**src/rtl/cpu_ctrl_pkg.sv**
```systemverilog
// rtl/cpu_ctrl_pkg.sv - state, opcode/funct, ALU and mux-select encodings for the multicycle control unit
package cpu_ctrl_pkg;

  typedef enum logic [3:0] {
    S_RESET,
    S_FETCH,
    S_DECODE,
    S_EXEC_R,
    S_EXEC_I,
    S_WB_R,
    S_WB_I,
    S_MEM_ADDR,
    S_LW_READ,
    S_LW_WB,
    S_SW_WRITE,
    S_BRANCH,
    S_JUMP,
    S_EXC
  } state_t;

  localparam logic [5:0] OP_R    = 6'h00;
  localparam logic [5:0] OP_J    = 6'h02;
  localparam logic [5:0] OP_BEQ  = 6'h04;
  localparam logic [5:0] OP_BNE  = 6'h05;
  localparam logic [5:0] OP_ADDI = 6'h08;
  localparam logic [5:0] OP_LW   = 6'h23;
  localparam logic [5:0] OP_SW   = 6'h2B;

  localparam logic [5:0] FN_ADD  = 6'h20;
  localparam logic [5:0] FN_SUB  = 6'h22;
  localparam logic [5:0] FN_AND  = 6'h24;

  localparam logic [2:0] ULA_NONE = 3'b000;
  localparam logic [2:0] ULA_ADD  = 3'b001;
  localparam logic [2:0] ULA_SUB  = 3'b010;
  localparam logic [2:0] ULA_AND  = 3'b011;
  localparam logic [2:0] ULA_CMP  = 3'b111;

  localparam logic [1:0] WR_RT = 2'b00;
  localparam logic [1:0] WR_RD = 2'b01;

  localparam logic [2:0] WD_ALUOUT = 3'b000;
  localparam logic [2:0] WD_MEM    = 3'b001;

  localparam logic       SA_PC = 1'b0;
  localparam logic       SA_A  = 1'b1;

  localparam logic [1:0] SB_B       = 2'b00;
  localparam logic [1:0] SB_FOUR    = 2'b01;
  localparam logic [1:0] SB_SEXT    = 2'b10;
  localparam logic [1:0] SB_SEXT_SH = 2'b11;

  localparam logic [2:0] PCS_RESULT = 3'b000;
  localparam logic [2:0] PCS_ALUOUT = 3'b001;
  localparam logic [2:0] PCS_JUMP   = 3'b010;
  localparam logic [2:0] PCS_EXC    = 3'b100;

  localparam logic [2:0] MA_PC     = 3'b000;
  localparam logic [2:0] MA_ALUOUT = 3'b001;

  function automatic logic r_funct_valid(input logic [5:0] funct);
    return (funct == FN_ADD) || (funct == FN_SUB) || (funct == FN_AND);
  endfunction

  function automatic logic [2:0] funct_to_ula(input logic [5:0] funct);
    case (funct)
      FN_ADD:  return ULA_ADD;
      FN_SUB:  return ULA_SUB;
      FN_AND:  return ULA_AND;
      default: return ULA_NONE;
    endcase
  endfunction

endpackage

```
**src/rtl/control_unit.sv**
```systemverilog
// rtl/control_unit.sv - multicycle MIPS-subset control FSM with memory wait counter
module control_unit
  import cpu_ctrl_pkg::*;
#(
  parameter int unsigned MEM_WAIT = 2
) (
  input  logic       clk,
  input  logic       reset,
  input  logic [5:0] OPCODE,
  input  logic [5:0] FUNCT,
  input  logic       Of,
  input  logic       Eq,
  output logic       PC_w,
  output logic       MEM_w,
  output logic       IR_w,
  output logic       RB_w,
  output logic       AB_w,
  output logic       ALU_w,
  output logic       EPC_w,
  output logic [2:0] ULA_c,
  output logic [1:0] M_selector_writereg,
  output logic [2:0] M_selector_WDATA,
  output logic       M_selector_A,
  output logic [1:0] M_selector_B,
  output logic [2:0] M_selector_ALUOut,
  output logic [2:0] M_selector_Memory
);

  localparam int CW = (MEM_WAIT < 2) ? 1 : $clog2(MEM_WAIT + 1);
  localparam logic [CW-1:0] WAIT_MAX = CW'(MEM_WAIT);

  state_t        state;
  state_t        state_next;
  logic [CW-1:0] cnt;
  logic          cnt_last;

  assign cnt_last = (cnt == WAIT_MAX);

  // Counter restarts on every state change so each wait state sees 0..MEM_WAIT
  always_ff @(posedge clk) begin
    if (reset) begin
      state <= S_RESET;
      cnt   <= '0;
    end else begin
      state <= state_next;
      if (state_next != state)
        cnt <= '0;
      else if (!cnt_last)
        cnt <= cnt + CW'(1);
    end
  end

  always_comb begin
    state_next = state;
    case (state)
      S_RESET:  state_next = S_FETCH;
      S_FETCH:  state_next = cnt_last ? S_DECODE : S_FETCH;
      S_DECODE: begin
        case (OPCODE)
          OP_R:          state_next = r_funct_valid(FUNCT) ? S_EXEC_R : S_EXC;
          OP_ADDI:       state_next = S_EXEC_I;
          OP_LW, OP_SW:  state_next = S_MEM_ADDR;
          OP_BEQ, OP_BNE: state_next = S_BRANCH;
          OP_J:          state_next = S_JUMP;
          default:       state_next = S_EXC;
        endcase
      end
      // AND cannot overflow, so only add/sub divert to the exception path
      S_EXEC_R:   state_next = (Of && (FUNCT != FN_AND)) ? S_EXC : S_WB_R;
      S_EXEC_I:   state_next = Of ? S_EXC : S_WB_I;
      S_WB_R:     state_next = S_FETCH;
      S_WB_I:     state_next = S_FETCH;
      S_MEM_ADDR: state_next = (OPCODE == OP_LW) ? S_LW_READ : S_SW_WRITE;
      S_LW_READ:  state_next = cnt_last ? S_LW_WB : S_LW_READ;
      S_LW_WB:    state_next = S_FETCH;
      S_SW_WRITE: state_next = S_FETCH;
      S_BRANCH:   state_next = S_FETCH;
      S_JUMP:     state_next = S_FETCH;
      S_EXC:      state_next = S_FETCH;
      default:    state_next = S_RESET;
    endcase
  end

  always_comb begin
    PC_w                = 1'b0;
    MEM_w               = 1'b0;
    IR_w                = 1'b0;
    RB_w                = 1'b0;
    AB_w                = 1'b0;
    ALU_w               = 1'b0;
    EPC_w               = 1'b0;
    ULA_c               = ULA_NONE;
    M_selector_writereg = WR_RT;
    M_selector_WDATA    = WD_ALUOUT;
    M_selector_A        = SA_PC;
    M_selector_B        = SB_B;
    M_selector_ALUOut   = PCS_RESULT;
    M_selector_Memory   = MA_PC;
    case (state)
      S_FETCH: begin
        M_selector_Memory = MA_PC;
        if (cnt_last) begin
          IR_w              = 1'b1;
          PC_w              = 1'b1;
          M_selector_A      = SA_PC;
          M_selector_B      = SB_FOUR;
          ULA_c             = ULA_ADD;
          M_selector_ALUOut = PCS_RESULT;
        end
      end
      S_DECODE: begin
        AB_w         = 1'b1;
        ALU_w        = 1'b1;
        M_selector_A = SA_PC;
        M_selector_B = SB_SEXT_SH;
        ULA_c        = ULA_ADD;
      end
      S_EXEC_R: begin
        M_selector_A = SA_A;
        M_selector_B = SB_B;
        ULA_c        = funct_to_ula(FUNCT);
        ALU_w        = 1'b1;
      end
      S_EXEC_I, S_MEM_ADDR: begin
        M_selector_A = SA_A;
        M_selector_B = SB_SEXT;
        ULA_c        = ULA_ADD;
        ALU_w        = 1'b1;
      end
      S_WB_R: begin
        RB_w                = 1'b1;
        M_selector_WDATA    = WD_ALUOUT;
        M_selector_writereg = WR_RD;
      end
      S_WB_I: begin
        RB_w                = 1'b1;
        M_selector_WDATA    = WD_ALUOUT;
        M_selector_writereg = WR_RT;
      end
      S_LW_READ: M_selector_Memory = MA_ALUOUT;
      S_LW_WB: begin
        M_selector_Memory   = MA_ALUOUT;
        RB_w                = 1'b1;
        M_selector_WDATA    = WD_MEM;
        M_selector_writereg = WR_RT;
      end
      S_SW_WRITE: begin
        M_selector_Memory = MA_ALUOUT;
        MEM_w             = 1'b1;
      end
      S_BRANCH: begin
        M_selector_A      = SA_A;
        M_selector_B      = SB_B;
        ULA_c             = ULA_CMP;
        M_selector_ALUOut = PCS_ALUOUT;
        PC_w              = (OPCODE == OP_BNE) ? ~Eq : Eq;
      end
      S_JUMP: begin
        M_selector_ALUOut = PCS_JUMP;
        PC_w              = 1'b1;
      end
      // EPC gets PC-4 because PC was already advanced during fetch
      S_EXC: begin
        M_selector_A      = SA_PC;
        M_selector_B      = SB_FOUR;
        ULA_c             = ULA_SUB;
        EPC_w             = 1'b1;
        M_selector_ALUOut = PCS_EXC;
        PC_w              = 1'b1;
      end
      default: ;
    endcase
  end

endmodule

```
**config.mk**
```make
export PLATFORM = asap7
export DESIGN_NAME = control_unit
export DESIGN_NICKNAME = d
export VERILOG_FILES = /design/src/rtl/cpu_ctrl_pkg.sv /design/src/rtl/control_unit.sv
export SDC_FILE = /design/constraint.sdc
export NUM_CORES = 1
export LEC_CHECK = 0
export ABC_AREA = 1
export BUFFER_PORTS_ARGS = -buffer_cell BUFx2_ASAP7_75t_R
export CAP_MARGIN = 20
export CORE_MARGIN = 2.5
export CORE_UTILIZATION = 48
export CORNER = BC
export DETAILED_ROUTE_END_ITERATION = 6
export PLACE_DENSITY = 0.78
export SETUP_SLACK_MARGIN = 20.0
export SLEW_MARGIN = 20
export SYNTH_ARGS = -nofsm -noshare
export SYNTH_HDL_FRONTEND = slang
export SYNTH_SLANG_ARGS = --single-unit
export TNS_END_PERCENT = 20
```
**constraint.sdc**
```tcl
# times in ps, capacitances in fF
create_clock -name clk -period 190 [get_ports clk]
set_input_delay 0 -clock clk [delete_from_list [all_inputs] [get_ports clk]]
set_output_delay 0 -clock clk [all_outputs]
set_load 5 [all_outputs]
```
==> impl_metrics.tcl, run 1 <==
set metrics [dict create \
    fill_cells 155 \
    hold_violations 0 \
    cts_made_buffers 3 \
    drive_gt1_share_pct 49.60 \
    yosys.area_share.simple_pct 56.29 \
    n_antenna_cell 0 \
    synth_comb_area_leader "simple AND/OR/NAND/NOR gates" \
    r2r_end "cnt[0]$_SDFFE_PP0N_" \
    route.detailed.drc 0 \
    clock_latency_ps 28 \
    yosys.area_share.xor_xnor_pct 0.9283 \
    total_power_w 0.0002588 \
    min_delay_path_depth 4 \
    fin_nets 265 \
    path_class "reg -> reg" \
    min_path_type "in -> reg" \
    p_per_area_nw_per_um2 9917 \
    numPortBuffers 34 \
    slew_headroom_pct 86.87 \
    yosysWarnings 1 \
    htreeDepth 1 \
    timing.max_cap.violations 0 \
    syn-mean-instance-area_um2 0.1016 \
    worstSetupEndpointType "register" \
    r2r_cells 12 \
    drt_pass1_iterations 3 \
    worst_slew_pin_slew_ps 42.03 \
    min-delay-start "reset" \
    die_h_um 11.00 \
    final_cell_mix "BUFx3 (43), NOR2x1 (34), BUFx2 (31)" \
    vias 1591 \
    rows 21 \
    die_w_um 11.00 \
    vdd_ir_drop_max_mv 1.924 \
    report.final.slew_viol_count 0 \
    instances_no_fill 290 \
    root_buffer "BUFx2" \
    place_ws_ps -9.598 \
    drtAntennaViolNets 0 \
    grt_max_degree 7 \
    crit_fanout 3 \
    place_congestion 0.4911 \
    path_clk_slew_ps 12 \
    fmaxAchievable_mhz 4818 \
    postSynth.asyncResetShare_pct 0 \
    status "finished, violations left" \
    seq_area_frac_synth_pct 10.13 \
    setup_viol 7 \
    wl_per_cell_um 1.655 \
    synth_cell_types 27 \
    grt_pass1_wl_um 749 \
    cts.path.max_buffers 2 \
    fin_crit_ps 207.6 \
    place_inst 269 \
    synth_compound_area_share_pct 16.03 \
    start_util_pct 51.30 \
    area_delta_synth_final_pct 51.06 \
    worstPathRequired_ps 207 \
    rrSetupSlack_ps -18 \
    avgViaCountPerCell 5.486 \
    arrival_ps 224 \
    hold_end "state[2]$_SDFF_PP0_" \
    syn_area_um2 17.28 \
    violations "negative setup slack" \
    design.die.area_um2 121.0 \
    grtUsageTotal_pct 4.690 \
    skew_ps 2.179 \
    clkSinkCount 6 \
    routed_wl_um 480 \
    fin_crit_sh_pct 109.2 \
    pin_count 40 \
    core-area_um2 33.68 \
    mostFrequentLayoutCell "BUFx3" \
    grt-ovfl-total 0 \
    worstReg2RegStart "state[3]$_SDFF_PP0_" \
    dpl.hpwl_um 379.9 \
    synth_fa_ha_area_share_pct 0 \
    cts_tree "built" \
    grt_pass1_vias 1588 \
    synthCells 170 \
    ys_ff_latch 6 \
    leakagePower_nw 21.00 \
    synth_ff_type "DFFHQNx1" \
    cp-start-kind "register" \
    timing.final.ws_setup_ps -17.55 \
    drt_iter0_markers 27 \
    rsz0062_at_grt "yes" \
]
-- layout make-up --
| cell class | instances | area [um^2] | share of cell area (%) |
|---|---|---|---|
| Inverter | 32 | 1.720 | 6.592 |
| Tie cell | 5 | 0.2187 | 0.8380 |
| Sequential cell | 6 | 1.779 | 6.816 |
| Multi-Input combinational cell | 118 | 13.27 | 50.84 |
| Timing Repair Buffer | 83 | 7.596 | 29.11 |
| Tap cell | 42 | 1.225 | 4.693 |
| Clock buffer | 4 | 0.2916 | 1.117 |
-- critical path, stage by stage (launching register included) --
cell and delay, ps:
DFFHQNx2 45, BUFx6f 16, NAND2x2 10, INVx2 9
AND3x4 21, BUFx6f 14, INVx4 5, OAI21x1 13
BUFx6f 16, NOR3x2 9, NOR2x1 11, OAI21x1 14
NOR3x1 9
-- registers in the layout, summed over array words and instances, names as in the netlist --
name and count:
cnt 2, state 4
-- metrics by stage --
| step | util [%] | area [um^2] | TNS [ps] | hold slack (ps) |
|---|---|---|---|---|
| after floorplan | - | 17.61 | -23.57 | 12.37 |
| after global placement | 68.27 | 22.99 | -17.93 | 28.45 |
| after detailed placement | 68.27 | 22.99 | -22.77 | 28.65 |
| after CTS | 76.49 | 25.76 | -44.79 | 10.43 |
| after global routing | 77.49 | 26.10 | -105.3 | 12.18 |
| final | 77.49 | 26.10 | -69.53 | 10.71 |
-- worst max path at each step --
stage | start | to | slack, ps | cells past startpoint
final | state[3]$_SDFF_PP0_ | cnt[0]$_SDFFE_PP0N_ | -18 | 12
after global routing | state[3]$_SDFF_PP0_ | cnt[0]$_SDFFE_PP0N_ | -21 | 12
after CTS | state[3]$_SDFF_PP0_ | cnt[0]$_SDFFE_PP0N_ | -12 | 12
after detailed placement | state[0]$_SDFF_PP0_ | cnt[0]$_SDFFE_PP0N_ | -10 | 11
after global placement | state[3]$_SDFF_PP0_ | cnt[1]$_SDFFE_PP0N_ | -8 | 9
after floorplan | state[2]$_SDFF_PP0_ | cnt[0]$_SDFFE_PP0N_ | -12 | 11
-- synth_stat cells (all sizes together), types with 2 or more instances --
cell / count / share of area [%]
AND3: 5 / 2.5
AO21: 4 / 2.0
AOI21: 4 / 2.7
AOI211: 2 / 2.0
BUF: 13 / 7.3
DFFHQN: 6 / 10
INV: 32 / 9.0
NAND2: 29 / 17
NAND3: 9 / 8.4
NOR2: 38 / 20
NOR3: 5 / 4.6
OA21: 4 / 2.4
OAI21: 9 / 6.1
OR3: 2 / 1.0
OR4: 3 / 1.8
-- kinds of logic (layout without fill, tap and decap cells) --
| logic type | after synthesis | in the layout |
|---|---|---|
| AND/OR/NAND/NOR | 93 | 93 |
| buffers and inverters | 45 | 119 |
| AO/OA/AOI/OAI | 24 | 24 |
| flip-flops | 6 | 6 |
| other | 1 | 5 |
| XOR/XNOR | 1 | 1 |
-- power breakdown --
part	leakage, nW	switching [W]	internal [W]
sequential	1.07	0.00000278	0.0000546
combinational	19.8	0.0000861	0.0000671
clock	0.174	0.0000204	0.0000277
total	21.0	0.000109	0.000149
-- metal layers --
metal / wire [um] / part of all wire, % / vias to the layer above / track usage, %
M7: 0 / 0 / - / 0
M4: 40 / 8.3 / 14 / 1.216
M5: 22 / 4.6 / 0 / 1.844
M2: 179 / 37 / 821 / 9.683
M3: 237 / 49 / 89 / 9.855
M6: 0 / 0 / 0 / 0
M1: - / - / 667 / -
-- timing repair --
| action | in CTS | in global routing |
|---|---|---|
| gates resized for setup | 25 | 5 |
| setup buffers | 15 | 1 |
| pin swaps | 21 | 9 |
| hold buffers | 1 | 0 |
| setup endpoints to repair | 16 | 20 |
| endpoints found under the hold margin | 3 | 0 |
No activity file was read; power rests on OpenSTA's default activity.
==> inputs of run 2 (changes only) <==
Settings changed: CORE_UTILIZATION 48 to 41, PLACE_DENSITY 0.78 to 0.69.
==> impl_metrics.tcl, run 2 (same netlist as run 1, synthesis figures left out) <==
set metrics [dict create \
    status "finished, violations left" \
    violations "negative setup slack" \
    worstPathCellList "BUFx6f -> NAND2x2 -> INVx2 -> AND3x2 -> BUFx3 -> NOR2x1 -> INVx1 -> OR4x1 -> BUFx3" \
    place_congestion 0.4948 \
    pwr-share-comb_pct 57.4 \
    die_w_um 11.49 \
    cts_made_buffers 3 \
    timing.final.ws_setup_ps -14.26 \
    vias 1517 \
    core-area_um2 39.91 \
    fin_crit_sh_pct 107.5 \
    final_cell_mix "BUFx3 (41), NOR2x1 (35), BUFx2 (31)" \
    rows 23 \
    power.switching_w 0.0001017 \
    skew_ps 2.256 \
    leakagePower_nw 19.48 \
    instances_no_fill 288 \
    path_class "reg -> out" \
    cts.path.max_buffers 2 \
    clkSinkCount 6 \
    place_inst 272 \
    p_per_area_nw_per_um2 9799 \
    p_int_w 0.0001434 \
    total_power_w 0.0002452 \
    vdd_ir_drop_max_mv 2.753 \
    design.die.area_um2 132.0 \
    clockPowerShare_pct 19.0 \
    root_buffer "BUFx2" \
    worstPathRequired_ps 190 \
    min_path_type "in -> reg" \
    dpl.hpwl_um 372.1 \
    timing.max_cap.violations 0 \
    start_util_pct 43.30 \
    worstReg2RegStart "state[3]$_SDFF_PP0_" \
    worstSetupEndpointType "primary output" \
    wl_per_cell_um 1.444 \
    switching_share_pct 41.48 \
    clock_latency_ps 28 \
    area_delta_synth_final_pct 44.81 \
    crit_start "state[3]$_SDFF_PP0_" \
    cpMostUsedCell "BUFx3" \
    rsz0062_at_grt "yes" \
    min-delay-start "reset" \
    slew_headroom_pct 86.71 \
    path_clk_slew_ps 11 \
    grt_max_degree 7 \
    pwr-share-seq_pct 23.6 \
    routed_wl_um 416 \
    fill_cells 218 \
    cts_tree "built" \
    grt-ovfl-total 0 \
    hold_violations 0 \
    grt_pass1_wl_um 651 \
    pin_count 40 \
    report.final.slew_viol_count 0 \
    fin_crit_ps 204.3 \
    drtAntennaViolNets 0 \
    n_antenna_cell 0 \
    fmaxAchievable_mhz 4896 \
    largest_register_ffs 4 \
    drt_iter0_markers 20 \
    drt_pass1_iterations 2 \
    crit_fanout 3 \
    fin_util_pct 62.70 \
    fin_nets 259 \
    reg.largest.list "state x4, cnt x2" \
    die_h_um 11.49 \
    arrival_ps 204 \
    slowest_delay_ps 48 \
    avgViaCountPerCell 5.267 \
    worst_slew_pin_slew_ps 42.53 \
    route.detailed.drc 0 \
    slowest_stage "DFFHQNx2" \
    drive_gt1_share_pct 46.69 \
    cp-start-kind "register" \
    mostFrequentLayoutCell "BUFx3" \
    htreeDepth 1 \
    setup_viol 5 \
    grt_pass1_vias 1395 \
    top_register "state" \
    grtUsageTotal_pct 3.694 \
    numPortBuffers 34 \
]
-- run 2: metal layers --
layer	GRT usage [%]	vias to the layer above	wire length (um)
M1	-	656	-
M2	8.083	768	171
M3	6.950	73	186
M4	1.016	20	30
M5	1.922	0	29
M6	0	0	0
M7	0	-	0
-- run 2: path summary, 6_finish.rpt --
check	endpoint	slack, ps	cells past startpoint
min reg2reg	cnt[0]$_SDFFE_PP0N_	61	3
max	ULA_c[0]	-14	9
min	state[2]$_SDFF_PP0_	10	4
max reg2reg	cnt[1]$_SDFFE_PP0N_	-12	12
-- run 2: critical path, delay by kind of cell, from the launching register on --
kind	cells	cell delay, ps
flops	1	48
buf+inv	5	66
simple gates	4	60
-- run 2: power by group through the flow --
stage                     Sequential, W  Clock [W]  Combinational (W)
final                         0.0000578  0.0000465           0.000141
after global routing          0.0000579  0.0000500           0.000147
after CTS                     0.0000579  0.0000471           0.000140
after detailed placement      0.0000602          0           0.000130
after global placement        0.0000601          0           0.000130
after floorplan               0.0000601          0           0.000101
-- run 2: layout make-up --
class	count	area [um^2]	area share, %
timing repair buffer	77	6.809	27.21
inverter	32	1.662	6.643
tie	5	0.2187	0.8741
multi-input combinational	118	12.92	51.63
tap	46	1.341	5.361
clock buffer	4	0.2916	1.166
sequential	6	1.779	7.110
-- run 2: timing repair --
item                                    CTS  global route
pin swaps                                 5             7
resized for setup                        11             8
setup buffers                             9             2
endpoints found under the hold margin     4             0
hold buffers                              1             0
endpoints found under the setup margin   18            18
-- run 2: metrics by stage --
stage	cell area [um^2]	setup slack, ps	hold slack [ps]	setup TNS, ps
finish	25.02	-14.26	9.791	-49.87
global route	25.02	-21.52	11.18	-100.5
CTS	24.39	-12.33	9.548	-45.72
detailed placement	22.96	-11.36	27.43	-22.53
global placement	22.96	-8.744	28.09	-17.49
floorplan	17.61	-11.79	12.37	-23.57
==> inputs of run 3 (changes only) <==
Settings changed: SETUP_SLACK_MARGIN 20.0 to default.
==> impl_metrics.tcl, run 3 (same netlist as run 1, synthesis figures left out) <==
set metrics [dict create \
    status "finished, violations left" \
    violations "negative setup slack" \
    hold_violations 0 \
    design_area_um2 24.86 \
    htreeDepth 1 \
    reg.largest.list "state x4, cnt x2" \
    wl_m2_um 166 \
    cts_made_buffers 3 \
    place_ws_ps -11.36 \
    worstSetupEndpointType "primary output" \
    wl_m4_um 32 \
    mostFrequentLayoutCell "BUFx3" \
    pwr-share-seq_pct 23.7 \
    root_buffer "BUFx2" \
    fin_util_pct 62.29 \
    grt_pass1_vias 1390 \
    start_util_pct 43.30 \
    timing.max_cap.violations 0 \
    switching_share_pct 41.27 \
    fmaxAchievable_mhz 4876 \
    holdWs_ps 9.851 \
    core-area_um2 39.91 \
    path_clk_slew_ps 11 \
    area_delta_synth_final_pct 43.88 \
    fin_crit_ps 205.1 \
    drt_iter0_markers 17 \
    vias 1505 \
    power.switching_w 0.0001008 \
    die_w_um 11.49 \
    path_class "reg -> out" \
    worstPathRequired_ps 190 \
    crit_family "buffers and inverters" \
    rows 23 \
    pwr-share-comb_pct 57.3 \
    arrival_ps 205 \
    drive_gt1_share_pct 46.06 \
    clkSinkCount 6 \
    worst_slew_pin_slew_ps 42.83 \
    timing.final.ws_setup_ps -15.08 \
    vdd_ir_drop_max_mv 2.752 \
    design.die.area_um2 132.0 \
    highest_layer "M5" \
    p_int_w 0.0001435 \
    routed_wl_um 413 \
    p_per_area_nw_per_um2 9830 \
    drt_pass1_iterations 3 \
    cpMostUsedCell "BUFx3" \
    setup_viol 5 \
    grt_pass1_wl_um 648 \
    avgViaCountPerCell 5.244 \
    pin_count 40 \
    wl_per_cell_um 1.439 \
    slowest_delay_ps 48 \
    worstPathCellList "BUFx6f -> NAND2x2 -> INVx2 -> AND3x2 -> BUFx3 -> NOR2x1 -> INVx1 -> OR4x1 -> BUFx3" \
    grtUsageTotal_pct 3.679 \
    dpl.hpwl_um 372.1 \
    cp-start-kind "register" \
    crit_fanout 3 \
    top_register "state" \
    final_cell_mix "BUFx3 (36), BUFx2 (35), NOR2x1 (34)" \
    die_h_um 11.49 \
    clockPowerShare_pct 19.0 \
    route.detailed.drc 0 \
    cts.path.max_buffers 2 \
    slew_headroom_pct 86.62 \
    rsz0062_at_grt "yes" \
    fin_nets 258 \
    leakagePower_nw 19.15 \
    wl_m3_um 186 \
    min_path_type "in -> reg" \
    skew_ps 2.253 \
    drtAntennaViolNets 0 \
    report.final.slew_viol_count 0 \
    numPortBuffers 34 \
    place_congestion 0.4948 \
    n_antenna_cell 0 \
    cts_tree "built" \
    slowest_stage "DFFHQNx2" \
    fin_crit_sh_pct 107.9 \
    largest_register_ffs 4 \
    clock_latency_ps 27 \
    place_area_um2 22.96 \
    grt-ovfl-total 0 \
    grt_max_degree 7 \
    critPathBufInv 5 \
]
[run 3: area by class of cell]
type / instances / area, um^2
Clock buffer: 4 / 0.2916
Timing Repair Buffer: 76 / 6.663
Multi-Input combinational cell: 118 / 12.92
Tap cell: 46 / 1.341
Tie cell: 5 / 0.2187
Inverter: 32 / 1.648
Sequential cell: 6 / 1.779
Fill cell: 223 / 15.05
[run 3: power groups by stage]
stage	clock network [W]	registers [W]	logic (W)
final	0.0000465	0.0000578	0.000140
after global routing	0.0000500	0.0000579	0.000146
after detailed placement	0	0.0000602	0.000130
after CTS	0.0000471	0.0000579	0.000139
after global placement	0	0.0000601	0.000130
after floorplan	0	0.0000601	0.000101
[run 3: worst reg2reg max path: stages (launching register included)]
cell and delay [ps]:
DFFHQNx2 48, BUFx6f 18, NAND2x2 9, BUFx6f 15
BUFx3 13, AOI211x1 9, NOR2x1 13, OAI21x1 14
INVx1 10, AOI21x1 8, NOR2x1 10, OAI21x1 14
NOR3x1 10
[run 3: what timing repair did]
item	4_1_cts	5_1_grt
gates resized for setup	8	6
pin swaps	4	5
hold endpoints to repair	4	0
hold buffers	1	0
setup buffers	7	3
endpoints found under the setup margin	9	8
[run 3: worst paths after layout]
check / from / endpoint / slack (ps) / depth (start not counted)
worst max-delay path: state[3]$_SDFF_PP0_ / ULA_c[0] / -15 / 9
worst min-delay path: reset / state[2]$_SDFF_PP0_ / 10 / 4
worst max register to register: state[3]$_SDFF_PP0_ / cnt[1]$_SDFFE_PP0N_ / -12 / 12
worst min register to register: cnt[0]$_SDFFE_PP0N_ / cnt[0]$_SDFFE_PP0N_ / 61 / 3
[run 3: stage by stage]
stage / instances / setup TNS (ps) / total power (W)
floorplan: 174 / -23.57 / 0.0001613
global placement: 272 / -17.49 / 0.0001898
detailed placement: 272 / -22.53 / 0.0001906
CTS: 284 / -46.27 / 0.0002438
global route: 287 / -96.93 / 0.0002542
finish: 287 / -47.77 / 0.0002444
[run 3: metal layers]
metal	track usage, %	vias to the layer above
M1	-	654
M4	1.016	20
M3	6.973	71
M6	0	0
M2	7.980	760
M5	1.922	0
M7	0	-
